The PDK used here is ASAP7 with modified .lib files: the timing, capacitance and power values were changed, while the .lef, .gds and wire RC files are unchanged. All results below are for the modified .lib, and differ from what the original PDK gives.

### config.mk
export PLATFORM = asap7
export DESIGN_NAME = voice_scheduler
export DESIGN_NICKNAME = d
export VERILOG_FILES = /design/src/rtl/music_pkg.sv /design/src/rtl/voice_slot.sv /design/src/rtl/voice_scheduler.sv
export SDC_FILE = /design/constraint.sdc
export NUM_CORES = 1
export LEC_CHECK = 0
export BUFFER_PORTS_ARGS = -buffer_cell BUFx2_ASAP7_75t_R
export CORE_MARGIN = 1.5
export CORE_UTILIZATION = 42
export CORNER = WC
export CTS_BUF_LIST = BUFx16f_ASAP7_75t_R
export CTS_CLUSTER_SIZE = 20
export DETAILED_ROUTE_END_ITERATION = 7
export MAX_ROUTING_LAYER = M5
export SYNTH_ARGS = -nofsm -noshare
export SYNTH_HDL_FRONTEND = slang
export SYNTH_SLANG_ARGS = --single-unit
export WC_NLDM_LIB_FILES = /design/modified/asap7sc7p5t_AO_RVT_SS_nldm_211120.lib /design/modified/asap7sc7p5t_INVBUF_RVT_SS_nldm_220122.lib /design/modified/asap7sc7p5t_OA_RVT_SS_nldm_211120.lib /design/modified/asap7sc7p5t_SIMPLE_RVT_SS_nldm_211120.lib /design/modified/asap7sc7p5t_SEQ_RVT_SS_nldm_220123.lib
### constraint.sdc
# times in ps, capacitances in fF
create_clock -name clk -period 1240 [get_ports clk]
set_clock_uncertainty 10 [all_clocks]
set_input_delay 0 -clock clk [delete_from_list [all_inputs] [get_ports clk]]
set_output_delay 0 -clock clk [all_outputs]
set_load 1 [all_outputs]
### src/rtl/music_pkg.sv
// Shared widths, flag positions and scheduler state encoding for the music player blocks.
package music_pkg;
   localparam int NOTE_W     = 6;
   localparam int DUR_W      = 6;
   localparam int META_W     = 3;
   localparam int META_CHORD = 0;

   localparam logic [NOTE_W-1:0] NOTE_REST = '0;

   typedef enum logic [2:0] {
      S_IDLE,
      S_REQ,
      S_WAIT,
      S_LOAD,
      S_HOLD,
      S_DRAIN
   } state_t;
endpackage

### src/rtl/voice_slot.sv
// One note-player timer: counts remaining beats of the note it was loaded with.
module voice_slot
   import music_pkg::*;
(
   input  logic             clk,
   input  logic             reset,
   input  logic             load,
   input  logic [DUR_W-1:0] dur,
   input  logic             beat_en,
   output logic [DUR_W-1:0] count,
   output logic             active
);

   // A load wins over a coincident beat so the new note gets its full length.
   always_ff @(posedge clk or negedge reset) begin
      if (!reset)                        count <= '0;
      else if (load)                     count <= dur;
      else if (beat_en && count != '0)   count <= count - 1'b1;
   end

   assign active = (count != '0);

endmodule

### src/rtl/voice_scheduler.sv
// Fetches notes from the song reader, assigns them to voice slots and paces fetches on beats.
module voice_scheduler
   import music_pkg::*;
#(
   parameter int NUM_VOICES = 3
) (
   input  logic                  clk,
   input  logic                  reset,
   input  logic                  play,
   input  logic                  beat,
   input  logic                  new_note,
   input  logic [NOTE_W-1:0]     note,
   input  logic [DUR_W-1:0]      duration,
   input  logic [META_W-1:0]     metadata,
   input  logic                  song_done,
   output logic                  note_done,
   output logic [NUM_VOICES-1:0] voice_load,
   output logic [NOTE_W-1:0]     voice_note,
   output logic [NUM_VOICES-1:0] voice_active,
   output logic                  steal,
   output logic                  finished
);

   state_t state, state_nx;

   logic [NOTE_W-1:0]                  note_q;
   logic [DUR_W-1:0]                   dur_q;
   logic                               chord_q;
   logic [DUR_W-1:0]                   adv_cnt;
   logic                               beat_en;
   logic                               take_note;
   logic                               do_load;
   logic                               all_busy;
   logic [NUM_VOICES-1:0]              act;
   logic [NUM_VOICES-1:0]              free_oh;
   logic [NUM_VOICES-1:0]              min_oh;
   logic [NUM_VOICES-1:0][DUR_W-1:0]   cnt;
   logic [DUR_W-1:0]                   best_cnt;
   logic                               found;
   logic                               unused_meta;

   // Only the chord flag matters to scheduling; other metadata bits belong to other blocks.
   assign unused_meta = ^metadata;

   assign beat_en   = beat & play;
   assign take_note = (state == S_WAIT) && new_note && !(play && song_done);

   // ---------------- voice allocation ----------------
   always_comb begin
      free_oh  = '0;
      found    = 1'b0;
      for (int i = 0; i < NUM_VOICES; i++) begin
         if (!act[i] && !found) begin
            free_oh[i] = 1'b1;
            found      = 1'b1;
         end
      end
      // Strict '<' while scanning upward keeps the lowest index on ties.
      min_oh    = '0;
      min_oh[0] = 1'b1;
      best_cnt  = cnt[0];
      for (int i = 1; i < NUM_VOICES; i++) begin
         if (cnt[i] < best_cnt) begin
            best_cnt  = cnt[i];
            min_oh    = '0;
            min_oh[i] = 1'b1;
         end
      end
   end

   assign all_busy   = &act;
   assign do_load    = (state == S_LOAD) && play && (note_q != NOTE_REST) && (dur_q != '0);
   assign voice_load = do_load ? (all_busy ? min_oh : free_oh) : '0;
   assign steal      = do_load && all_busy;
   assign voice_note = note_q;

   // ---------------- voice slots ----------------
   for (genvar g = 0; g < NUM_VOICES; g++) begin : g_slot
      voice_slot u_slot (
         .clk     (clk),
         .reset   (reset),
         .load    (voice_load[g]),
         .dur     (dur_q),
         .beat_en (beat_en),
         .count   (cnt[g]),
         .active  (act[g])
      );
   end

   assign voice_active = act;

   // ---------------- sequencing FSM ----------------
   always_ff @(posedge clk or negedge reset) begin
      if (!reset) state <= S_IDLE;
      else        state <= state_nx;
   end

   always_comb begin
      state_nx  = state;
      note_done = 1'b0;
      finished  = 1'b0;
      case (state)
         S_IDLE:  if (play) state_nx = S_REQ;
         S_REQ:   if (play) begin
                     note_done = 1'b1;
                     state_nx  = S_WAIT;
                  end
         S_WAIT:  if (play && song_done) state_nx = S_DRAIN;
                  else if (new_note)     state_nx = S_LOAD;
         // A note latched while paused waits here until play resumes.
         S_LOAD:  if (play) state_nx = (chord_q || dur_q == '0) ? S_REQ : S_HOLD;
         S_HOLD:  if (beat_en && adv_cnt == DUR_W'(1)) state_nx = S_REQ;
         S_DRAIN: if (play && act == '0) begin
                     finished = 1'b1;
                     state_nx = S_IDLE;
                  end
         default: state_nx = S_IDLE;
      endcase
   end

   always_ff @(posedge clk or negedge reset) begin
      if (!reset) begin
         note_q  <= '0;
         dur_q   <= '0;
         chord_q <= 1'b0;
      end else if (take_note) begin
         note_q  <= note;
         dur_q   <= duration;
         chord_q <= metadata[META_CHORD];
      end
   end

   always_ff @(posedge clk or negedge reset) begin
      if (!reset)
         adv_cnt <= '0;
      else if (state == S_LOAD && play)
         adv_cnt <= dur_q;
      else if (state == S_HOLD && beat_en && adv_cnt != '0)
         adv_cnt <= adv_cnt - 1'b1;
   end

endmodule

### asap7_excerpts/config.mk
# From asap7/config.mk (excerpt)
# A value set with ?= is a default, which the design's own settings replace.
export DONT_USE_CELLS          = *x1p*_ASAP7* *xp*_ASAP7*
export DONT_USE_CELLS          += SDF* ICG*
export PLACE_DENSITY ?= 0.60
export MIN_ROUTING_LAYER       ?= M2
export MIN_CLK_ROUTING_LAYER   ?= M4
export MAX_ROUTING_LAYER       ?= M7
### asap7_excerpts/tech.lef
# From asap7/lef/asap7_tech_1x_201209.lef (excerpt)
LAYER M1
  TYPE ROUTING ;
  DIRECTION VERTICAL ;
  PITCH 0.036 ;
  WIDTH 0.018 ;
END M1
LAYER M2
  TYPE ROUTING ;
  DIRECTION HORIZONTAL ;
  WIDTH 0.018 ;
  PITCH 0.045 0.036 ;
END M2
LAYER M3
  TYPE ROUTING ;
  DIRECTION VERTICAL ;
  PITCH 0.036 ;
  WIDTH 0.018 ;
END M3
LAYER M4
  TYPE ROUTING ;
  DIRECTION HORIZONTAL ;
  PITCH 0.048 ;
  WIDTH 0.024 ;
END M4
LAYER M5
  TYPE ROUTING ;
  DIRECTION VERTICAL ;
  PITCH 0.048 ;
  WIDTH 0.024 ;
END M5
LAYER M6
  TYPE ROUTING ;
  DIRECTION HORIZONTAL ;
  PITCH 0.064 ;
  WIDTH 0.032 ;
END M6
LAYER M7
  TYPE ROUTING ;
  DIRECTION VERTICAL ;
  PITCH 0.064 ;
  WIDTH 0.032 ;
  TYPE ROUTING ;
  DIRECTION VERTICAL ;
END M7
# From asap7/lef/asap7sc7p5t_28_R_1x_220121a.lef (excerpt)
SITE asap7sc7p5t
  CLASS CORE ;
  SIZE 0.054 BY 0.270 ;
END asap7sc7p5t
### asap7_excerpts/setRC.tcl
# From asap7/setRC.tcl (excerpt)
# kohm/um and fF/um, for estimates until the routed wires are extracted.
set_layer_rc -layer M2 -resistance 4.62311E-02 -capacitance 1.84542E-01
set_layer_rc -layer M3 -resistance 3.63251E-02 -capacitance 1.53955E-01
set_layer_rc -layer M4 -resistance 2.03083E-02 -capacitance 1.89434E-01
set_layer_rc -layer M5 -resistance 1.93005E-02 -capacitance 1.71593E-01
set_layer_rc -layer M6 -resistance 1.18619E-02 -capacitance 1.76146E-01
set_layer_rc -layer M7 -resistance 1.25311E-02 -capacitance 1.47030E-01
set_wire_rc -signal -resistance 3.23151E-02 -capacitance 1.73323E-01
set_wire_rc -clock -resistance 5.13971E-02 -capacitance 1.44549E-01
### asap7_excerpts/modified/cells.lib
/* modified .lib (not the original values) */
/* An excerpt, not the whole library; the values are the modified ones that the flow read. Cells:
   for some kinds of gate, the type with the most instances after synthesis of run 1. It also covers
   part of the worst setup path after synthesis of run 1. Delay tables are given for some arcs of
   that path, cut to the rows and columns near its slews and loads. Of an arc's conditions, only
   those that set its delay on the path are kept. Further tables are examples, with their first few
   index points only. Units and nominal conditions, the same in each file, are given once.
   Everything else is left out. */
/* /design/modified/asap7sc7p5t_AO_RVT_SS_nldm_211120.lib (modified) */
library (asap7sc7p5t_AO_RVT_SS_nldm_211120) {
  delay_model : table_lookup;
  capacitive_load_unit (1,ff);
  leakage_power_unit : "1pW";
  time_unit : "1ps";
  voltage_unit : "1V";
  input_threshold_pct_fall : 50;
  input_threshold_pct_rise : 50;
  nom_voltage : 0.63;
  output_threshold_pct_fall : 50;
  output_threshold_pct_rise : 50;
  slew_lower_threshold_pct_fall : 10;
  slew_lower_threshold_pct_rise : 10;
  slew_upper_threshold_pct_fall : 90;
  slew_upper_threshold_pct_rise : 90;
  lu_table_template (delay_template_7x7_x1) {
    variable_1 : input_net_transition;
    variable_2 : total_output_net_capacitance;
  }
  power_lut_template (power_template_7x7_x1) {
    variable_1 : input_transition_time;
    variable_2 : total_output_net_capacitance;
  }
  cell (AO21x1_ASAP7_75t_R) {
    area : 0.08748;
    leakage_power () {
      value : 2680.56;
    }
    pin (Y) {
      direction : output;
      function : "(A1 * A2) + (B)";
      internal_power () {
        related_pin : "B";
        when : "(!A1 * !A2)";
        rise_power (power_template_7x7_x1) {
          index_1 ("5, 10");
          index_2 ("0.72, 1.44, 2.88");
          values ( \
            "0.0743107, 0.0767484, 0.0786114", \
            "0.0721581, 0.0746902, 0.0767292" \
          );
        }
      }
    }
    pin (A1) {
      direction : input;
      capacitance : 0.473346;
      rise_capacitance : 0.473346;
      fall_capacitance : 0.466495;
    }
    pin (A2) {
      direction : input;
      capacitance : 0.485992;
      rise_capacitance : 0.485773;
      fall_capacitance : 0.485992;
    }
    pin (B) {
      direction : input;
      capacitance : 0.48681;
      rise_capacitance : 0.483314;
      fall_capacitance : 0.48681;
    }
  }
  cell (AO32x1_ASAP7_75t_R) {
    area : 0.11664;
    pin (Y) {
      direction : output;
      function : "(A1 * A2 * A3) + (B1 * B2)";
      timing () {
        related_pin : "A3";
        timing_sense : positive_unate;
        timing_type : combinational;
        when : "(A1 * A2 * B1 * !B2)";
        cell_rise (delay_template_7x7_x1) {
          index_1 ("10, 20, 40");
          index_2 ("0.72, 1.44");
          values ( \
            "55.6873, 65.2024", \
            "59.1332, 68.6391", \
            "65.244, 74.7663" \
          );
        }
      }
    }
    pin (A1) {
      direction : input;
      capacitance : 0.42962;
      rise_capacitance : 0.426978;
      fall_capacitance : 0.42962;
    }
    pin (A2) {
      direction : input;
      capacitance : 0.352226;
      rise_capacitance : 0.352226;
      fall_capacitance : 0.349758;
    }
    pin (A3) {
      direction : input;
      capacitance : 0.396662;
      rise_capacitance : 0.396662;
      fall_capacitance : 0.393147;
    }
    pin (B1) {
      direction : input;
      capacitance : 0.382161;
      rise_capacitance : 0.382161;
      fall_capacitance : 0.381944;
    }
    pin (B2) {
      direction : input;
      capacitance : 0.343246;
      rise_capacitance : 0.343246;
      fall_capacitance : 0.339392;
    }
  }
}
/* /design/modified/asap7sc7p5t_INVBUF_RVT_SS_nldm_220122.lib (modified) */
library (asap7sc7p5t_INVBUF_RVT_SS_nldm_211120) {
  lu_table_template (delay_template_7x7_x1) {
    variable_1 : input_net_transition;
    variable_2 : total_output_net_capacitance;
  }
  power_lut_template (power_template_7x7_x1) {
    variable_1 : input_transition_time;
    variable_2 : total_output_net_capacitance;
  }
  cell (BUFx2_ASAP7_75t_R) {
    area : 0.0729;
    leakage_power () {
      value : 2866.57;
    }
    pin (Y) {
      direction : output;
      function : "A";
      internal_power () {
        related_pin : "A";
        rise_power (power_template_7x7_x1) {
          index_1 ("5, 10");
          index_2 ("1.44, 2.88");
          values ( \
            "0.214986, 0.224778", \
            "0.212014, 0.221478" \
          );
        }
      }
    }
    pin (A) {
      direction : input;
      capacitance : 0.44572;
      rise_capacitance : 0.44572;
      fall_capacitance : 0.44561;
    }
  }
  cell (BUFx6f_ASAP7_75t_R) {
    area : 0.1458;
    pin (Y) {
      direction : output;
      function : "A";
      timing () {
        related_pin : "A";
        timing_sense : positive_unate;
        timing_type : combinational;
        cell_rise (delay_template_7x7_x1) {
          index_1 ("20, 40, 80");
          index_2 ("2.88, 5.76");
          values ( \
            "44.0926, 50.4406", \
            "55.228, 61.5356", \
            "70.9178, 77.5541" \
          );
        }
      }
    }
    pin (A) {
      direction : input;
      capacitance : 0.984931;
      rise_capacitance : 0.984931;
      fall_capacitance : 0.983858;
    }
  }
  cell (INVx1_ASAP7_75t_R) {
    area : 0.04374;
    leakage_power () {
      value : 714.23;
    }
    pin (Y) {
      direction : output;
      function : "!A";
      timing () {
        related_pin : "A";
        timing_sense : negative_unate;
        timing_type : combinational;
        cell_rise (delay_template_7x7_x1) {
          index_1 ("5, 10");
          index_2 ("0.72, 1.44, 2.88");
          values ( \
            "14.0098, 20.6189, 33.669", \
            "16.5048, 23.1594, 36.2245" \
          );
        }
      }
    }
    pin (A) {
      direction : input;
      capacitance : 0.381986;
      rise_capacitance : 0.381986;
      fall_capacitance : 0.381554;
    }
  }
}
/* /design/modified/asap7sc7p5t_OA_RVT_SS_nldm_211120.lib (modified) */
library (asap7sc7p5t_OA_RVT_SS_nldm_211120) {
  lu_table_template (delay_template_7x7_x1) {
    variable_1 : input_net_transition;
    variable_2 : total_output_net_capacitance;
  }
  cell (OA21x2_ASAP7_75t_R) {
    area : 0.10206;
    leakage_power () {
      value : 1996.54;
    }
    pin (Y) {
      direction : output;
      function : "(A1 * B) + (A2 * B)";
      timing () {
        related_pin : "B";
        timing_sense : positive_unate;
        timing_type : combinational;
        when : "(A1 * !A2)";
        cell_rise (delay_template_7x7_x1) {
          index_1 ("20, 40");
          index_2 ("1.44, 2.88, 5.76");
          values ( \
            "46.5142, 54.162, 67.5386", \
            "53.0475, 60.6908, 74.0652" \
          );
        }
      }
    }
    pin (A1) {
      direction : input;
      capacitance : 0.410404;
      rise_capacitance : 0.406665;
      fall_capacitance : 0.410404;
    }
    pin (A2) {
      direction : input;
      capacitance : 0.434339;
      rise_capacitance : 0.434339;
      fall_capacitance : 0.433716;
    }
    pin (B) {
      direction : input;
      capacitance : 0.425286;
      rise_capacitance : 0.425286;
      fall_capacitance : 0.420438;
    }
  }
}
/* /design/modified/asap7sc7p5t_SIMPLE_RVT_SS_nldm_211120.lib (modified) */
library (asap7sc7p5t_SIMPLE_RVT_SS_nldm_211120) {
  lu_table_template (delay_template_7x7_x1) {
    variable_1 : input_net_transition;
    variable_2 : total_output_net_capacitance;
  }
  cell (AND2x2_ASAP7_75t_R) {
    area : 0.08748;
    leakage_power () {
      value : 3455.44;
    }
    pin (Y) {
      direction : output;
      function : "(A * B)";
      timing () {
        related_pin : "A";
        timing_sense : positive_unate;
        timing_type : combinational;
        cell_rise (delay_template_7x7_x1) {
          index_1 ("5, 10");
          index_2 ("1.44, 2.88, 5.76");
          values ( \
            "39.3809, 47.2772, 61.185", \
            "41.3654, 49.2578, 63.1754" \
          );
        }
      }
    }
    pin (A) {
      direction : input;
      capacitance : 0.357997;
      rise_capacitance : 0.357997;
      fall_capacitance : 0.349723;
    }
    pin (B) {
      direction : input;
      capacitance : 0.39231;
      rise_capacitance : 0.39191;
      fall_capacitance : 0.39231;
    }
  }
  cell (MAJx2_ASAP7_75t_R) {
    area : 0.13122;
    leakage_power () {
      value : 3255.69;
    }
    pin (Y) {
      direction : output;
      function : "(A * B) + (A * C) + (B * C)";
      timing () {
        related_pin : "A";
        timing_sense : positive_unate;
        timing_type : combinational;
        cell_rise (delay_template_7x7_x1) {
          index_1 ("5, 10");
          index_2 ("1.44, 2.88, 5.76");
          values ( \
            "53.907, 63.9191, 81.2573", \
            "56.5002, 66.4844, 83.8437" \
          );
        }
      }
    }
    pin (A) {
      direction : input;
      capacitance : 0.428028;
      rise_capacitance : 0.427807;
      fall_capacitance : 0.428028;
    }
    pin (B) {
      direction : input;
      capacitance : 0.805597;
      rise_capacitance : 0.799129;
      fall_capacitance : 0.805597;
    }
    pin (C) {
      direction : input;
      capacitance : 0.679618;
      rise_capacitance : 0.679618;
      fall_capacitance : 0.678304;
    }
  }
  cell (NAND2x1_ASAP7_75t_R) {
    area : 0.08748;
    leakage_power () {
      value : 907.711;
    }
    pin (Y) {
      direction : output;
      function : "(!A) + (!B)";
      timing () {
        related_pin : "A";
        timing_sense : negative_unate;
        timing_type : combinational;
        cell_rise (delay_template_7x7_x1) {
          index_1 ("5, 10");
          index_2 ("0.72, 1.44");
          values ( \
            "29.7395, 39.1695", \
            "33.0062, 42.5171" \
          );
        }
      }
    }
    pin (A) {
      direction : input;
      capacitance : 0.628931;
      rise_capacitance : 0.628931;
      fall_capacitance : 0.606846;
    }
    pin (B) {
      direction : input;
      capacitance : 0.628622;
      rise_capacitance : 0.628559;
      fall_capacitance : 0.628622;
    }
  }
  cell (NOR2x1_ASAP7_75t_R) {
    area : 0.08748;
    leakage_power () {
      value : 2069.37;
    }
    pin (Y) {
      direction : output;
      function : "(!A * !B)";
      timing () {
        related_pin : "A";
        timing_sense : negative_unate;
        timing_type : combinational;
        cell_rise (delay_template_7x7_x1) {
          index_1 ("5, 10");
          index_2 ("0.72, 1.44, 2.88");
          values ( \
            "14.363, 19.1526, 28.6273", \
            "16.0441, 20.8692, 30.3828" \
          );
        }
      }
    }
    pin (A) {
      direction : input;
      capacitance : 0.620535;
      rise_capacitance : 0.602641;
      fall_capacitance : 0.620535;
    }
    pin (B) {
      direction : input;
      capacitance : 0.630732;
      rise_capacitance : 0.630732;
      fall_capacitance : 0.629594;
    }
  }
  cell (OR3x1_ASAP7_75t_R) {
    area : 0.08748;
    leakage_power () {
      value : 1237.79;
    }
    pin (Y) {
      direction : output;
      function : "(A) + (B) + (C)";
      timing () {
        related_pin : "A";
        timing_sense : positive_unate;
        timing_type : combinational;
        cell_rise (delay_template_7x7_x1) {
          index_1 ("5, 10");
          index_2 ("0.72, 1.44");
          values ( \
            "26.5661, 33.2962", \
            "28.9745, 35.7377" \
          );
        }
      }
    }
    pin (A) {
      direction : input;
      capacitance : 0.373442;
      rise_capacitance : 0.373442;
      fall_capacitance : 0.372939;
    }
    pin (B) {
      direction : input;
      capacitance : 0.347414;
      rise_capacitance : 0.34293;
      fall_capacitance : 0.347414;
    }
    pin (C) {
      direction : input;
      capacitance : 0.347768;
      rise_capacitance : 0.341693;
      fall_capacitance : 0.347768;
    }
  }
  cell (TIEHIx1_ASAP7_75t_R) {
    area : 0.04374;
    leakage_power () {
      value : 0.981812;
    }
    pin (H) {
      direction : output;
      function : "1";
    }
  }
  cell (XNOR2x2_ASAP7_75t_R) {
    area : 0.16038;
    leakage_power () {
      value : 4395.15;
    }
    pin (Y) {
      direction : output;
      function : "(A * B) + (!A * !B)";
    }
    pin (A) {
      direction : input;
      capacitance : 0.703709;
      rise_capacitance : 0.703074;
      fall_capacitance : 0.703709;
    }
    pin (B) {
      direction : input;
      capacitance : 0.669857;
      rise_capacitance : 0.669857;
      fall_capacitance : 0.603445;
    }
  }
  cell (XOR2x2_ASAP7_75t_R) {
    area : 0.16038;
    pin (Y) {
      direction : output;
      function : "(A * !B) + (!A * B)";
      timing () {
        related_pin : "A";
        timing_sense : positive_unate;
        timing_type : combinational;
        when : "!B";
        cell_fall (delay_template_7x7_x1) {
          index_1 ("80, 160");
          index_2 ("1.44, 2.88");
          values ( \
            "113.177, 123.592", \
            "141.93, 152.945" \
          );
        }
      }
    }
    pin (A) {
      direction : input;
      capacitance : 0.660859;
      rise_capacitance : 0.611135;
      fall_capacitance : 0.660859;
    }
    pin (B) {
      direction : input;
      capacitance : 0.702902;
      rise_capacitance : 0.702902;
      fall_capacitance : 0.696659;
    }
  }
}
/* /design/modified/asap7sc7p5t_SEQ_RVT_SS_nldm_220123.lib (modified) */
library (asap7sc7p5t_SEQ_RVT_SS_nldm_220123) {
  lu_table_template (delay_template_7x7) {
    variable_1 : input_net_transition;
    variable_2 : total_output_net_capacitance;
  }
  power_lut_template (passive_power_template_7x1) {
    variable_1 : input_transition_time;
  }
  cell (DFFASRHQNx1_ASAP7_75t_R) {
    area : 0.37908;
    leakage_power () {
      value : 4685.14;
    }
    pin (QN) {
      direction : output;
      function : "IQN";
      timing () {
        related_pin : "CLK";
        timing_sense : non_unate;
        timing_type : rising_edge;
        cell_fall (delay_template_7x7) {
          index_1 ("5, 10, 20");
          index_2 ("1.44, 2.88, 5.76");
          values ( \
            "138.136, 159.997, 191.644", \
            "140.989, 162.855, 194.48", \
            "146.654, 168.527, 200.166" \
          );
        }
      }
    }
    pin (CLK) {
      direction : input;
      capacitance : 0.347186;
      rise_capacitance : 0.347186;
      fall_capacitance : 0.346717;
      internal_power () {
        when : "(!D * !RESETN * !SETN * !QN)";
        rise_power (passive_power_template_7x1) {
          index_1 ("5, 10");
          values ( \
            "0.210145, 0.208589" \
          );
        }
      }
    }
    pin (D) {
      direction : input;
      capacitance : 0.422249;
      rise_capacitance : 0.422249;
      fall_capacitance : 0.417354;
    }
    pin (RESETN) {
      direction : input;
      capacitance : 0.56322;
      rise_capacitance : 0.56322;
      fall_capacitance : 0.560853;
    }
    pin (SETN) {
      direction : input;
      capacitance : 0.821128;
      rise_capacitance : 0.821128;
      fall_capacitance : 0.82072;
    }
    ff (IQN,IQNN) {
      clear : "!SETN";
      clocked_on : "CLK";
      next_state : "!D";
      preset : "!RESETN";
    }
  }
}
# results with the modified .lib
== Word level (Yosys, flattened, before mapping) ==
Index checks and enable logic that the tools add are counted.
Storage, ports and cells
  register bits after elaboration: 40
  output and inout bits: 15
Operators by class
  $add $sub $neg: 4
  reductions and logical operators: 36
  mux-type cells: 30
  bitwise operators: 1
  magnitude comparators: 2
  equal/unequal tests: 12
Operators by type and width (number)
  $mux 6: 9
  $reduce_bool 6->1: 6
  $mux 3: 11
  $sub 6x1->6 const B: 4
  $pmux 3 s6: 1
  $logic_and 1x1->1: 16
  $lt 6x6->1: 2
  $ne 2x2->1 const B: 5
  $mux 1: 8
  $reduce_bool 2->1: 4
  $eq 3x2->1 const B: 2
  $eq 3x3->1 const B: 2
  $eq 6x1->1 const B: 1
  $logic_not 3->1: 2
  $logic_not 6->1: 1
  $reduce_and 6->1: 1
  $logic_not 1->1: 4
  $eq 3x1->1 const B: 1
  $ne 3x2->1 const B: 1
  $reduce_and 3->1: 1
  $mux 2: 1
  $and 1x1->1: 1
  $logic_or 1x1->1: 1

== Logic depth before layout (Yosys ltp) ==
Gate-level depths: netlist of run 1.
  depth after elaboration: 10
  gate-level depth with buffers: 12

== Cells and area by module ==
A second synthesis of run 1 with hierarchy kept.
Unflattened totals
  cell total of the unflattened synthesis: 387
  area total of the unflattened synthesis: 47.166 µm²
By module, submodules not included
  voice_scheduler: seq. area each 8.340 µm², instances 1, area an instance 27.921 µm², cells each 237
  voice_slot: seq. area each 2.274 µm², instances 3, area an instance 6.415 µm², cells each 50

== Least setup slack after synthesis of run 1 ==
OpenSTA, ideal clock, no wires.
  path kind: register -> register
  start: register g_slot[1].u_slot.count[4]
  end: register g_slot[0].u_slot.count[1]
  stages on the path, launching flop included: 11
  period minus slack after synthesis: 931.4 ps
  buffers on the path: 2
  setup time: 52.6 ps
  setup slack: 308.6 ps
  arrival: 868.8 ps
  cells stage by stage: DFFASRHQNx1 XOR2x2 AO221x1 OAI21x1 AO21x1 AO22x1 AO211x2 BUFx6f AO32x1 OA21x2 BUFx6f
On the way
  cells in the longest elaborated chain, start to end: 7
  elaborated cells between the ends (all ways): 11
  those cells by class: 2 x order compare; 6 x mux; 3 x reduce/logical
RTL lines
  from (decl): RTL line voice_slot.sv:10  | output logic [DUR_W-1:0] count,
  from (signal assigned): RTL line voice_slot.sv:17  | else if (load) count <= dur;
  from (signal assigned): RTL line voice_slot.sv:18  | else if (beat_en && count != '0) count <= count - 1'b1;
  $lt 6x6->1: RTL line voice_scheduler.sv:63  | if (cnt[i] < best_cnt) begin
  $mux 6: RTL line voice_scheduler.sv:63
  $lt 6x6->1: RTL line voice_scheduler.sv:63
  $mux 3: RTL line voice_scheduler.sv:63
  $mux 3 (*) (2 in a row): RTL line voice_scheduler.sv:73  | assign voice_load = do_load ? (all_busy ? min_oh : free_oh) : '0;
  $mux 6 / $reduce_bool 2->1 (equally long branches)
  to (signal assigned): RTL line voice_slot.sv:17
  to (signal assigned): RTL line voice_slot.sv:18
  to (decl): RTL line voice_slot.sv:10
Mark *: on every way between the ends. The rest lies on a longest branch, timed or not.
A chain may end at the register's enable or synchronous reset.

== Worst setup path in the final report of run 1 ==
  start: register g_slot[1].u_slot.count[4]
  end: output voice_load[2]
On the way
  cells in the longest elaborated chain, start to end: 9
  elaborated cells between the ends (all ways): 14
  those cells by class: 2 x order compare; 6 x mux; 6 x reduce/logical
RTL lines
  branches (longest 7 deep; another with $lt 6x6->1)
  $mux 3 (*) (2 in a row): RTL line voice_scheduler.sv:73
  to (decl): RTL line voice_scheduler.sv:17  | output logic [NUM_VOICES-1:0] voice_load,
Mark *: on every way between the ends.

== The excerpt's cells in the synthesized netlist of run 1 ==
Cells by type
  DFFASRHQNx1: number 40, total area 15.163 µm²
  INVx1: number 35, total area 1.531 µm²
  BUFx2: number 33, total area 2.406 µm²
  AO21x1: number 26, total area 2.274 µm²
  OA21x2: number 21, total area 2.143 µm²
  NAND2x1: number 17, total area 1.487 µm²
  OR3x1: number 15, total area 1.312 µm²
  AND2x2: number 14, total area 1.225 µm²
  XNOR2x2: number 10, total area 1.604 µm²
  XOR2x2: number 6, total area 0.962 µm²
  NOR2x1: number 6, total area 0.525 µm²
  BUFx6f: number 3, total area 0.437 µm²
  MAJx2: number 3, total area 0.394 µm²
  AO32x1: number 3, total area 0.350 µm²
  TIEHIx1: number 1, total area 0.044 µm²
  types not in the excerpt (20): number 88, total area 10.250 µm²
  total: number 321, total area 42.107 µm²

== Worst setup path after synthesis of run 1, arc by arc ==
OpenSTA, ideal clock, no wires.
Launch
  path kind: register -> register
  launch clock arrival: 0.0 ps
Arc by arc
  DFFASRHQNx1: timing arc CLK -> QN, transitions rise -> fall, slew at the input 0.0 ps, fanout 8, load 3.70 fF, cell delay 166.2 ps, output arrival 166.2 ps
  XOR2x2: timing arc A -> Y, transitions fall -> fall, slew at the input 104.4 ps, fanout 1, load 0.41 fF, cell delay 114.4 ps, output arrival 280.6 ps
  AO221x1: timing arc C -> Y, transitions fall -> fall, slew at the input 30.3 ps, fanout 5, load 2.24 fF, cell delay 97.9 ps, output arrival 378.4 ps
  OAI21x1: timing arc A2 -> Y, transitions fall -> rise, slew at the input 57.4 ps, fanout 9, load 4.78 fF, cell delay 71.5 ps, output arrival 449.9 ps
  AO21x1: timing arc A2 -> Y, transitions rise -> rise, slew at the input 109.6 ps, fanout 1, load 0.35 fF, cell delay 70.1 ps, output arrival 520.0 ps
  AO22x1: timing arc A2 -> Y, transitions rise -> rise, slew at the input 24.9 ps, fanout 1, load 0.73 fF, cell delay 60.3 ps, output arrival 580.3 ps
  AO211x2: timing arc A2 -> Y, transitions rise -> rise, slew at the input 33.5 ps, fanout 3, load 2.24 fF, cell delay 78.8 ps, output arrival 659.1 ps
  BUFx6f: timing arc A -> Y, transitions rise -> rise, slew at the input 42.5 ps, fanout 10, load 4.87 fF, cell delay 60.6 ps, output arrival 719.7 ps
  AO32x1: timing arc A3 -> Y, transitions rise -> rise, slew at the input 31.6 ps, fanout 1, load 0.43 fF, cell delay 58.8 ps, output arrival 778.5 ps
  OA21x2: timing arc B -> Y, transitions rise -> rise, slew at the input 30.5 ps, fanout 1, load 0.98 fF, cell delay 47.5 ps, output arrival 826.0 ps
  BUFx6f: timing arc A -> Y, transitions rise -> rise, slew at the input 27.3 ps, fanout 1, load 0.42 fF, cell delay 42.7 ps, output arrival 868.7 ps
At the end point
  arrival: 868.7 ps
  data required time: 1177.4 ps
  setup slack: 308.6 ps

# results with the modified .lib
==> results of run 1 <==
cells by family after synthesis:
logic type | Yosys count
adders and majority gates | 3
and+or+nand+nor | 88
other | 1
DFF | 40
AOI/OAI and AO/OA | 99
buffers and inverters | 74
xor gates and xnor gates | 16
worst min-delay path: cells and delay by family:
| kind | cells | cell delay, ps |
|---|---|---|
| buf+inv | 4 | 176 |
per-stage QoR:
stage / cells / hold WS, ps / worst slack [ps] / utilization [%]
2_1_floorplan: 360 / -53.50 / 308.6 / -
3_3_place_gp: 429 / -20.73 / 221.6 / 46.85
3_5_place_dp: 429 / -19.52 / 211.7 / 46.85
4_1_cts: 466 / 2.864 / 141.4 / 50.95
5_1_grt: 466 / 5.656 / 100.8 / 50.95
6_report: 466 / 3.999 / 136.9 / 50.95
final cells by class:
type	count	share of cell area, %
Tap cell	72	4.244
Multi-Input combinational cell	206	45.00
Timing Repair Buffer	65	9.696
Tie cell	40	3.537
Clock inverter	3	0.5305
Inverter	35	3.095
Sequential cell	40	30.65
Clock buffer	5	3.242
final timing paths:
path                                                start  depth (start not counted)                         to
min in group clk                                 new_note                          3              voice_note[3]
worst min-delay path                                reset                          4  g_slot[1].u_slot.count[2]
worst max register to register  g_slot[1].u_slot.count[4]                          9  g_slot[0].u_slot.count[1]
worst min register to register                 adv_cnt[5]                          2                 adv_cnt[5]
max in group asynchronous                           reset                          4                   state[1]
worst max-delay path            g_slot[1].u_slot.count[4]                          9              voice_load[2]
registers in the layout, indices dropped and copies added (netlist names):
signal / flops
g_slot.u_slot.count: 18
adv_cnt: 6
dur_q: 6
voice_note: 6
state: 3
chord_q: 1
where the power goes:
group	internal (mW)	switching, mW	total (mW)
registers	0.0533	0.0205	0.0738
clock network	0.0347	0.0109	0.0457
logic	0.0737	0.0481	0.122
total	0.162	0.0795	0.242
per-layer routing:
metal	vias to the layer above	track usage, %	share of wire, %
M7	-	-	0
M6	0	-	0
M5	0	1.396	2.3
M4	22	1.787	7.0
M3	135	12.28	48
M2	1735	15.36	42
M1	1195	-	-
synth_stat cells:
cell / number
AOI22x1_ASAP7_75t_R: 1
AOI21x1_ASAP7_75t_R: 5
AO221x1_ASAP7_75t_R: 6
AOI211x1_ASAP7_75t_R: 1
XOR2x2_ASAP7_75t_R: 6
OAI21x1_ASAP7_75t_R: 20
AO22x1_ASAP7_75t_R: 4
AND2x2_ASAP7_75t_R: 14
BUFx2_ASAP7_75t_R: 33
OAI22x1_ASAP7_75t_R: 1
MAJx2_ASAP7_75t_R: 3
AND3x1_ASAP7_75t_R: 14
NOR3x1_ASAP7_75t_R: 1
DFFASRHQNx1_ASAP7_75t_R: 40
BUFx6f_ASAP7_75t_R: 3
AO21x1_ASAP7_75t_R: 26
AND5x1_ASAP7_75t_R: 1
OR3x1_ASAP7_75t_R: 15
NOR2x1_ASAP7_75t_R: 6
NOR2x2_ASAP7_75t_R: 1
NAND2x1_ASAP7_75t_R: 17
OA211x2_ASAP7_75t_R: 9
OR2x2_ASAP7_75t_R: 3
OA21x2_ASAP7_75t_R: 21
XNOR2x2_ASAP7_75t_R: 10
AO211x2_ASAP7_75t_R: 1
AND4x1_ASAP7_75t_R: 9
OR4x1_ASAP7_75t_R: 2
BUFx3_ASAP7_75t_R: 3
OA222x2_ASAP7_75t_R: 1
AO32x1_ASAP7_75t_R: 3
NAND3x1_ASAP7_75t_R: 3
OR5x1_ASAP7_75t_R: 2
TIEHIx1_ASAP7_75t_R: 1
INVx1_ASAP7_75t_R: 35
==> metrics.log, run 1 <==
INFO  metric run_status = finished clean
INFO  metric global_route.usage.total = 8.244%
INFO  metric netlist-cell-type-count = 35
INFO  metric area_delta_synth_final = 17.49%
INFO  metric number_of_global_route_vias_before_repair = 2851
INFO  metric cts-htree-levels = 2
INFO  metric area_of_the_multi_input_gates = 22.26 um^2
INFO  metric num-nets-final = 414
INFO  metric timing.max_cap.violations = 0
INFO  metric final_period_minus_worst_setup_slack = 1103 ps
INFO  metric grt_start_max_net_pins = 36
INFO  metric vdd_drop_max = 1.192 mV
INFO  metric mostFrequentLayoutCells = BUFx2_ASAP7_75t_R, DFFASRHQNx1_ASAP7_75t_R, TIEHIx1_ASAP7_75t_R
INFO  metric cts_max_path_buffers = 2
INFO  metric die_width = 13.01 um
INFO  metric yosys_register_bits = 40
INFO  metric route.m4.wl = 59 um
INFO  metric diodes = 0
INFO  metric layout.cell_area.non_filler = 49.47 um^2
INFO  metric yosys.area_share.xor_xnor = slightly above 6%
INFO  metric ys_seq_area_share = 36.01%
INFO  metric ys_top_cells_by_area = DFFASRHQNx1_ASAP7_75t_R, BUFx2_ASAP7_75t_R, OAI21x1_ASAP7_75t_R, AO21x1_ASAP7_75t_R, OA21x2_ASAP7_75t_R
INFO  metric adder_cell_fraction_of_synth_area = 0.9349%
INFO  metric ioPinCount = 36
INFO  metric mean_cell_area_of_the_mapped_netlist = 0.1312 um^2
INFO  metric data_required_time_of_the_worst_path = 1230 ps
INFO  metric violation_count_after_the_first_detailed_route_iteration = 101
INFO  metric synth-warning-count = 1
INFO  metric hold_class = in2async
INFO  metric critPathArrivalTime = 1093 ps
INFO  metric fp-row-count = 36
INFO  metric area_taken_by_flip_flops_and_latches = 15.16 um^2
INFO  metric synthDominantCellAreaShare = ~36%
INFO  metric fraction_of_final_layout_cells_sized_beyond_drive_strength_1 = 36.04%
INFO  metric layout_worst_path_cycle_share = 88.96%
INFO  metric routed_wl = around 840 um
INFO  metric first_pass_grt_wire_length = 1387 um
INFO  metric initial_utilization = a little over two fifths
INFO  metric final.fill_count = between 500 and 600
INFO  metric cp-start-kind = register
INFO  metric placed_area = 45.49 um^2
INFO  metric simple_gate_share_of_the_synthesized_area = about a fifth
INFO  metric path_class = reg2out
INFO  metric cts.clk_slew.worst_paths = 24 ps
INFO  metric detailed_place_hpwl = roughly 620 um
INFO  metric synth-compound-area-share = 26.14%
INFO  metric cts_tree = built
INFO  metric clock_tree.root_cell = BUFx16f_ASAP7_75t_R
INFO  metric power_leakage = 593.5 nW
INFO  metric max_clock_freq = 906.5 MHz
INFO  metric resized_gates_after_cts = 0
INFO  metric placeable_area = 97.10 um^2
INFO  metric insertion_delay = 98 ps
INFO  metric critPathTopFamily = compound AO/OA/AOI/OAI gates
INFO  metric die_span_y = 13.01 um
INFO  metric drc = 0
INFO  metric floorplan.die_area = 169.3 um^2
INFO  metric postCtsSetupRepairBufs = 0
INFO  metric drt-wirelength-per-cell = 1.811 um
INFO  metric gp_routability_congestion = between 0.5 and 0.6
INFO  metric crit_path_capture_type = output port
INFO  metric synth_top_cell_by_area = DFFASRHQNx1_ASAP7_75t_R
INFO  metric holdBufCountCts = 29
INFO  metric cts_inserted_buffers = 5
INFO  metric reg_to_reg_slack_setup = 204 ps
INFO  metric finalSetupViolCount = 0
INFO  metric grt_overflow = 0
INFO  metric combinational_family_with_the_most_area_after_synthesis = compound AO/OA/AOI/OAI gates
INFO  metric slew_headroom = 27.34%
INFO  metric worst_path_max_delay_cell = DFFASRHQNx1_ASAP7_75t_R
INFO  metric cellPowerDensity = 4888 mW/mm^2
INFO  metric postRouteAntennaNets = 0
INFO  metric critical_path_buf_inv_count = 2
INFO  metric port_buffers = 33
INFO  metric first_pass_iters = 2
INFO  metric crit_fanout = 15
INFO  metric dr_total_vias = 3087
INFO  metric dr_wl_m3 = roughly 410 um
INFO  metric worstMarginPinSlew = ~230 ps
INFO  metric setup_repair_after_global_routing_missed_its_margin = false
INFO  metric finalMaxSlewViolations = 0
INFO  metric post_synth_inst_count = 321
INFO  metric final_sum_of_negative_setup_slack = 0 ps
INFO  metric most_common_library_cell_in_the_layout_ignoring_fill_and_taps = BUFx2_ASAP7_75t_R
INFO  metric final_total_power = 0.2418 mW
INFO  metric syn-cell-area = 42.11 um^2
INFO  metric slowest_delay = 190 ps
INFO  metric cts.sinks = 40
INFO  metric vias_per_cell = roughly 6.6
INFO  metric cp_cell_sequence = XOR2x2, AO221x1, OAI21x1, AO21x1, AO22x1, AO211x2, BUFx3, NOR2x2, BUFx2
INFO  metric wl_m2 = 358 um
INFO  metric endpoints_failing_hold = 0
Note: power is estimated with default switching activity, not from simulation.
==> run 2: changes to the inputs <==
- RECOVER_POWER: default -> 25
# results with the modified .lib
==> run 2 against run 1 <==
Effect of this change: the run now ends with max-slew violations unresolved; clock power hardly changed; fmax stayed put; combinational power hardly changed; critical path depth stayed put; die area stayed put; routed wire length stayed put.
==> metrics.log, run 2 (synthesis results as in run 1) <==
INFO  metric run_status = finished with violations
INFO  metric failed_checks = max-slew violations
INFO  metric final_period_minus_worst_setup_slack = 1103 ps (unchanged)
INFO  metric hold_class = in2async
INFO  metric final_sum_of_negative_setup_slack = 0 ps (unchanged)
INFO  metric first_pass_grt_wire_length = 1387 um (unchanged)
INFO  metric cts-htree-levels = 2 (unchanged)
INFO  metric data_required_time_of_the_worst_path = 1230 ps (about the same)
INFO  metric largest_register_ffs = 18 (unchanged)
INFO  metric max_clock_freq = 906.5 MHz (unchanged)
INFO  metric dr_total_vias = 3087 (unchanged)
INFO  metric path_class = reg2out
INFO  metric area_taken_by_flip_flops_and_latches = 15.16 um^2 (unchanged)
INFO  metric placeable_area = 97.10 um^2 (unchanged)
INFO  metric port_buffers = 33 (unchanged)
INFO  metric slowest_delay = 190 ps (about the same)
INFO  metric cts_max_path_buffers = 2 (unchanged)
INFO  metric vdd_drop_max = 1.193 mV (about the same)
INFO  metric global_route.usage.total = 8.244% (unchanged)
INFO  metric clock_tree.root_cell = BUFx16f_ASAP7_75t_R
INFO  metric regMostFlops = g_slot.u_slot.count
INFO  metric endpoints_failing_hold = 0 (unchanged)
INFO  metric violation_count_after_the_first_detailed_route_iteration = 101 (unchanged)
INFO  metric power_frac_seq = 30.5% (about the same)
INFO  metric grt_overflow = 0 (unchanged)
INFO  metric cts_tree = built
INFO  metric slew_headroom = -5.758% (-33 points)
INFO  metric cts.clk_slew.worst_paths = 24 ps (about the same)
INFO  metric setup_repair_after_global_routing_missed_its_margin = false
INFO  metric layout_worst_path_cycle_share = 88.96% (unchanged)
INFO  metric cellPowerDensity = 4890 mW/mm^2 (about the same)
INFO  metric finalMaxSlewViolations = 36 (+36)
INFO  metric die_width = 13.01 um (unchanged)
INFO  metric cp-start-kind = register
INFO  metric timing.max_cap.violations = 0 (unchanged)
INFO  metric grt_start_max_net_pins = 36 (unchanged)
INFO  metric ioPinCount = 36 (unchanged)
INFO  metric power_leakage = 592.1 nW (-0.24%)
INFO  metric resized_gates_after_cts = 0 (unchanged)
INFO  metric cts.sinks = 40 (unchanged)
INFO  metric cts_inserted_buffers = 5 (unchanged)
INFO  metric switching_share_of_power = 32.90% (about the same)
INFO  metric finalSetupViolCount = 0 (unchanged)
INFO  metric p_int = 0.1616 mW (about the same)
INFO  metric vias_per_cell = 6.624 (unchanged)
INFO  metric grt_use_m2 = 15.36% (unchanged)
INFO  metric fraction_of_final_layout_cells_sized_beyond_drive_strength_1 = 36.04% (unchanged)
INFO  metric pwr-share-clk = 18.9% (about the same)
INFO  metric gp_routability_congestion = 0.5684 (unchanged)
INFO  metric routed_wl = 844 um (unchanged)
INFO  metric area_of_the_multi_input_gates = 22.26 um^2 (unchanged)
INFO  metric critPathArrivalTime = 1093 ps (about the same)
INFO  metric floorplan.die_area = 169.3 um^2 (unchanged)
INFO  metric final.fill_count = 546 (+0.18%)
INFO  metric mostFrequentLayoutCells = BUFx2_ASAP7_75t_R, DFFASRHQNx1_ASAP7_75t_R, TIEHIx1_ASAP7_75t_R
INFO  metric num-nets-final = 414 (unchanged)
INFO  metric area_delta_synth_final = 17.42% (about the same)
INFO  metric diodes = 0 (unchanged)
INFO  metric drt-wirelength-per-cell = 1.811 um (unchanged)
INFO  metric worstMarginPinSlew = 338.4 ps (+105.9 ps)
INFO  metric initial_utilization = 43.36% (unchanged)
INFO  metric most_common_library_cell_in_the_layout_ignoring_fill_and_taps = BUFx2_ASAP7_75t_R
INFO  metric insertion_delay = 98 ps (about the same)
INFO  metric die_span_y = 13.01 um (unchanged)
INFO  metric globalRoutem3Util = 12.28% (unchanged)
INFO  metric critPathTopFamily = compound AO/OA/AOI/OAI gates
INFO  metric crit_fanout = 15 (unchanged)
INFO  metric globalRoutem4Util = 1.787% (unchanged)
INFO  metric number_of_global_route_vias_before_repair = 2851 (unchanged)
INFO  metric drc = 0 (unchanged)
INFO  metric worst_path_max_delay_cell = DFFASRHQNx1_ASAP7_75t_R
INFO  metric power.combinational.fraction = 50.5% (about the same)
INFO  metric detailed_place_hpwl = 623.6 um (unchanged)
INFO  metric postRouteAntennaNets = 0 (unchanged)
INFO  metric switching_power = 0.07954 mW (about the same)
INFO  metric first_pass_iters = 2 (unchanged)
INFO  metric final_total_power = 0.2418 mW (about the same)
INFO  metric cp_cell_sequence = XOR2x2, AO221x1, OAI21x1, AO21x1, AO22x1, AO211x2, BUFx3, NOR2x2, BUFx2
INFO  metric crit_path_capture_type = output port
INFO  metric critical_path_buf_inv_count = 2 (unchanged)
INFO  metric grt_most_used_layer = M2
INFO  metric fp-row-count = 36 (unchanged)
run 2: changes by cell type in the layout (fill, tap and decap cells not counted):
cell	change
BUFx2_ASAP7_75t_R	+2
BUFx3_ASAP7_75t_R	-2
run 2: repair_timing:
| item | CTS | global route |
|---|---|---|
| endpoints found under the hold margin | 53 | 0 |
| hold buffers | 29 | 0 |
| setup buffers | 0 | 0 |
run 2: final cells by class:
type	count	share of cell area (%)
timing repair buffer	65	9.643
clock inverter	3	0.5308
inverter	35	3.096
tie	40	3.539
sequential	40	30.67
clock buffer	5	3.244
multi-input combinational	206	45.03
tap	72	4.247
run 2: path summary, 6_finish.rpt:
check / end / start / cells past startpoint / slack (ps)
worst max-delay path: voice_load[2] / g_slot[1].u_slot.count[4] / 9 / 137
worst min-delay path: g_slot[1].u_slot.count[2] / reset / 4 / 8
worst max register to register: g_slot[0].u_slot.count[1] / g_slot[1].u_slot.count[4] / 9 / 204
worst min register to register: adv_cnt[5] / adv_cnt[5] / 2 / 143
max in group asynchronous: state[1] / reset / 4 / 1055
min in group clk: voice_note[3] / new_note / 3 / 16
run 2: layer usage:
layer | wire (um) | vias up
M3 | 406 | 135
M6 | 0 | 0
M5 | 19 | 0
M7 | 0 | -
M4 | 59 | 22
M1 | - | 1195
M2 | 358 | 1735
run 2: power groups by stage:
stage	Clock (mW)	Sequential, mW	Combinational [mW]
2_1_floorplan	0	0.0661	0.131
5_1_grt	0.0471	0.0757	0.129
6_report	0.0457	0.0739	0.122
4_1_cts	0.0459	0.0739	0.122
3_3_place_gp	0	0.0746	0.119
3_5_place_dp	0	0.0746	0.120
run 2: tightest hold or removal path, stage by stage:
cell,delay [ps]
BUFx2_ASAP7_75t_R,32
BUFx2_ASAP7_75t_R,42
BUFx2_ASAP7_75t_R,44
BUFx2_ASAP7_75t_R,63
run 2: stage by stage:
stage	cells	worst slack [ps]	hold slack, ps	cell area (um^2)	utilization [%]
finish	466	136.9	8.146	49.44	50.92
global route	466	100.8	10.42	49.44	50.92
CTS	466	141.4	2.864	49.47	50.95
detailed placement	429	211.7	-19.52	45.49	46.85
global placement	429	221.6	-20.73	45.49	46.85
floorplan	360	308.6	-53.50	43.81	-
==> run 3: changes to the inputs <==
- MAX_ROUTING_LAYER: M5 -> default
# results with the modified .lib
==> run 3 against run 2 <==
Effect of this change: the flow still finishes with violations (max-slew violations); global-route usage decreased by 2.0 points; sequential share of layout area did not move; sequential power about the same; worst hold slack gained 1.4 ps; design area did not move; worst setup slack improved by 13 ps; via count up 0.71%; sequential cell count stayed put.
==> metrics.log, run 3 (synthesis results as in run 1) <==
INFO  metric finalMaxSlewViolations = 36 (unchanged)
INFO  metric largest_register_ffs = 18 (unchanged)
INFO  metric cts_tree = built
INFO  metric vdd_drop_max = 1.475 mV (+24%)
INFO  metric most_common_library_cell_in_the_layout_ignoring_fill_and_taps = BUFx2_ASAP7_75t_R
INFO  metric setup_repair_after_global_routing_missed_its_margin = false
INFO  metric finalSetupViolCount = 0 (unchanged)
INFO  metric num-nets-final = 414 (unchanged)
INFO  metric die_width = 13.01 um (unchanged)
INFO  metric grt_overflow = 0 (unchanged)
INFO  metric worstMarginPinSlew = 346.5 ps (+8.050 ps)
INFO  metric hold_class = in2async
INFO  metric routed_wl = 862 um (+2.1%)
INFO  metric data_required_time_of_the_worst_path = 1230 ps (about the same)
INFO  metric number_of_global_route_vias_before_repair = 2806 (-1.6%)
INFO  metric layout.cell_area.non_filler = 49.44 um^2 (unchanged)
INFO  metric slew_headroom = -8.273% (-2.5 points)
INFO  metric route.m4.wl = 54 um (-8.5%)
INFO  metric cts_max_path_buffers = 2 (unchanged)
INFO  metric dr_wl_m3 = 415 um (+2.2%)
INFO  metric global_route.usage.total = 6.294% (-2.0 points)
INFO  metric timing.max_cap.violations = 0 (unchanged)
INFO  metric ioPinCount = 36 (unchanged)
INFO  metric floorplan.die_area = 169.3 um^2 (unchanged)
INFO  metric final_period_minus_worst_setup_slack = 1090 ps (-12.87 ps)
INFO  metric detailed_place_hpwl = 625.3 um (+0.27%)
INFO  metric final.fill_count = 502 (-8.1%)
INFO  metric worst_path_max_delay_cell = DFFASRHQNx1_ASAP7_75t_R
INFO  metric cp_cell_sequence = XOR2x2, AO221x1, OAI21x1, AO21x1, AO22x1, AO211x2, BUFx3, NOR2x2, BUFx2
INFO  metric grt_start_max_net_pins = 36 (unchanged)
INFO  metric port_buffers = 33 (unchanged)
INFO  metric wl_m2 = 371 um (+3.6%)
INFO  metric run_status = finished with violations
INFO  metric first_pass_iters = 4 (+2)
INFO  metric hold_ws = 9.504 ps (+1.358 ps)
INFO  metric diodes = 0 (unchanged)
INFO  metric path_class = reg2out
INFO  metric clock_tree.root_cell = BUFx16f_ASAP7_75t_R
INFO  metric cp-start-kind = register
INFO  metric failed_checks = max-slew violations
INFO  metric violation_count_after_the_first_detailed_route_iteration = 97 (-4.0%)
INFO  metric placed_area = 45.49 um^2 (unchanged)
INFO  metric layout_worst_path_cycle_share = 87.92% (-1.0 points)
INFO  metric first_pass_grt_wire_length = 1373 um (-1.0%)
INFO  metric initial_utilization = 43.36% (unchanged)
INFO  metric slowest_delay = 192 ps (+2 ps)
INFO  metric final_sum_of_negative_setup_slack = 0 ps (unchanged)
INFO  metric dr_total_vias = 3109 (+0.71%)
INFO  metric crit_path_capture_type = output port
INFO  metric cts.clk_slew.worst_paths = 25 ps (about the same)
INFO  metric cts_inserted_buffers = 5 (unchanged)
INFO  metric postCtsSetupRepairBufs = 0 (unchanged)
INFO  metric placeable_area = 97.10 um^2 (unchanged)
INFO  metric power_leakage = 592.1 nW (unchanged)
INFO  metric cts-htree-levels = 2 (unchanged)
INFO  metric endpoints_failing_hold = 0 (unchanged)
INFO  metric insertion_delay = 97 ps (about the same)
INFO  metric drc = 0 (unchanged)
INFO  metric max_clock_freq = 917.2 MHz (+1.2%)
INFO  metric critPathArrivalTime = 1080 ps (-13 ps)
INFO  metric cts.sinks = 40 (unchanged)
INFO  metric cellPowerDensity = 4890 mW/mm^2 (about the same)
INFO  metric fp-row-count = 36 (unchanged)
INFO  metric fraction_of_final_layout_cells_sized_beyond_drive_strength_1 = 36.04% (unchanged)
INFO  metric vias_per_cell = 6.672 (+0.71%)
INFO  metric mostFrequentLayoutCells = BUFx2_ASAP7_75t_R, DFFASRHQNx1_ASAP7_75t_R, TIEHIx1_ASAP7_75t_R
INFO  metric crit_fanout = 15 (unchanged)
INFO  metric postRouteAntennaNets = 0 (unchanged)
INFO  metric die_span_y = 13.01 um (unchanged)
INFO  metric fin_util = 50.92% (unchanged)
INFO  metric area_delta_synth_final = 17.42% (unchanged)
INFO  metric gp_routability_congestion = 0.5196 (-8.6%)
INFO  metric regMostFlops = g_slot.u_slot.count
INFO  metric drt-wirelength-per-cell = 1.850 um (+2.1%)
## run 3: cell counts in the layout (fill, tap and decap cells not counted)
No cell type changed its count.
## run 3: path summary, 6_finish.rpt
check / cells past startpoint / slack, ps / to / start
min in group clk: 3 / 15 / voice_note[3] / new_note
min reg2reg: 2 / 142 / adv_cnt[5] / adv_cnt[5]
max reg2reg: 9 / 211 / g_slot[0].u_slot.count[1] / g_slot[1].u_slot.count[4]
max in group asynchronous: 4 / 1049 / g_slot[0].u_slot.count[4] / reset
min: 4 / 10 / g_slot[1].u_slot.count[2] / reset
max: 9 / 150 / voice_load[2] / g_slot[1].u_slot.count[4]
## run 3: power by group
group	switching, mW	internal (mW)
combinational	0.0478	0.0737
sequential	0.0207	0.0533
clock	0.0110	0.0347
## run 3: layer usage
layer | share of wire [%] | track usage (%)
M2 | 43 | 15.10
M3 | 48 | 12.32
M4 | 6.3 | 1.739
M5 | 2.3 | 1.518
M6 | 0 | 0
M7 | 0 | 0
## run 3: critical path, delay by kind of cell, from the launching register on
family                 cells  cell delay, ps
XOR/XNOR                   1             123
AO/OA/AOI/OAI              5             430
AND/OR/NAND/NOR            1              53
flip-flops                 1             192
buffers and inverters      2             181
## run 3: layout make-up
type / count / area [um^2] / share of cell area (%)
repair buffers: 65 / 4.768 / 9.643
clock buffers: 5 / 1.604 / 3.244
inverters: 35 / 1.531 / 3.096
multi-input cells: 206 / 22.26 / 45.03
tie cells: 40 / 1.750 / 3.539
clock inverters: 3 / 0.2624 / 0.5308
well taps: 72 / 2.100 / 4.247
flip-flops and latches: 40 / 15.16 / 30.67
## run 3: repair_timing
action	4_1_cts	5_1_grt
hold buffers	29	0
resized for setup	0	0
hold endpoints to repair	53	0
## run 3: per-stage QoR
stage	setup WS [ps]	cells	power (mW)
6_report	149.8	466	0.2418
2_1_floorplan	308.6	360	0.1968
5_1_grt	105.1	466	0.2512
3_3_place_gp	221.7	429	0.1934
3_5_place_dp	218.1	429	0.1946
4_1_cts	151.8	466	0.2420
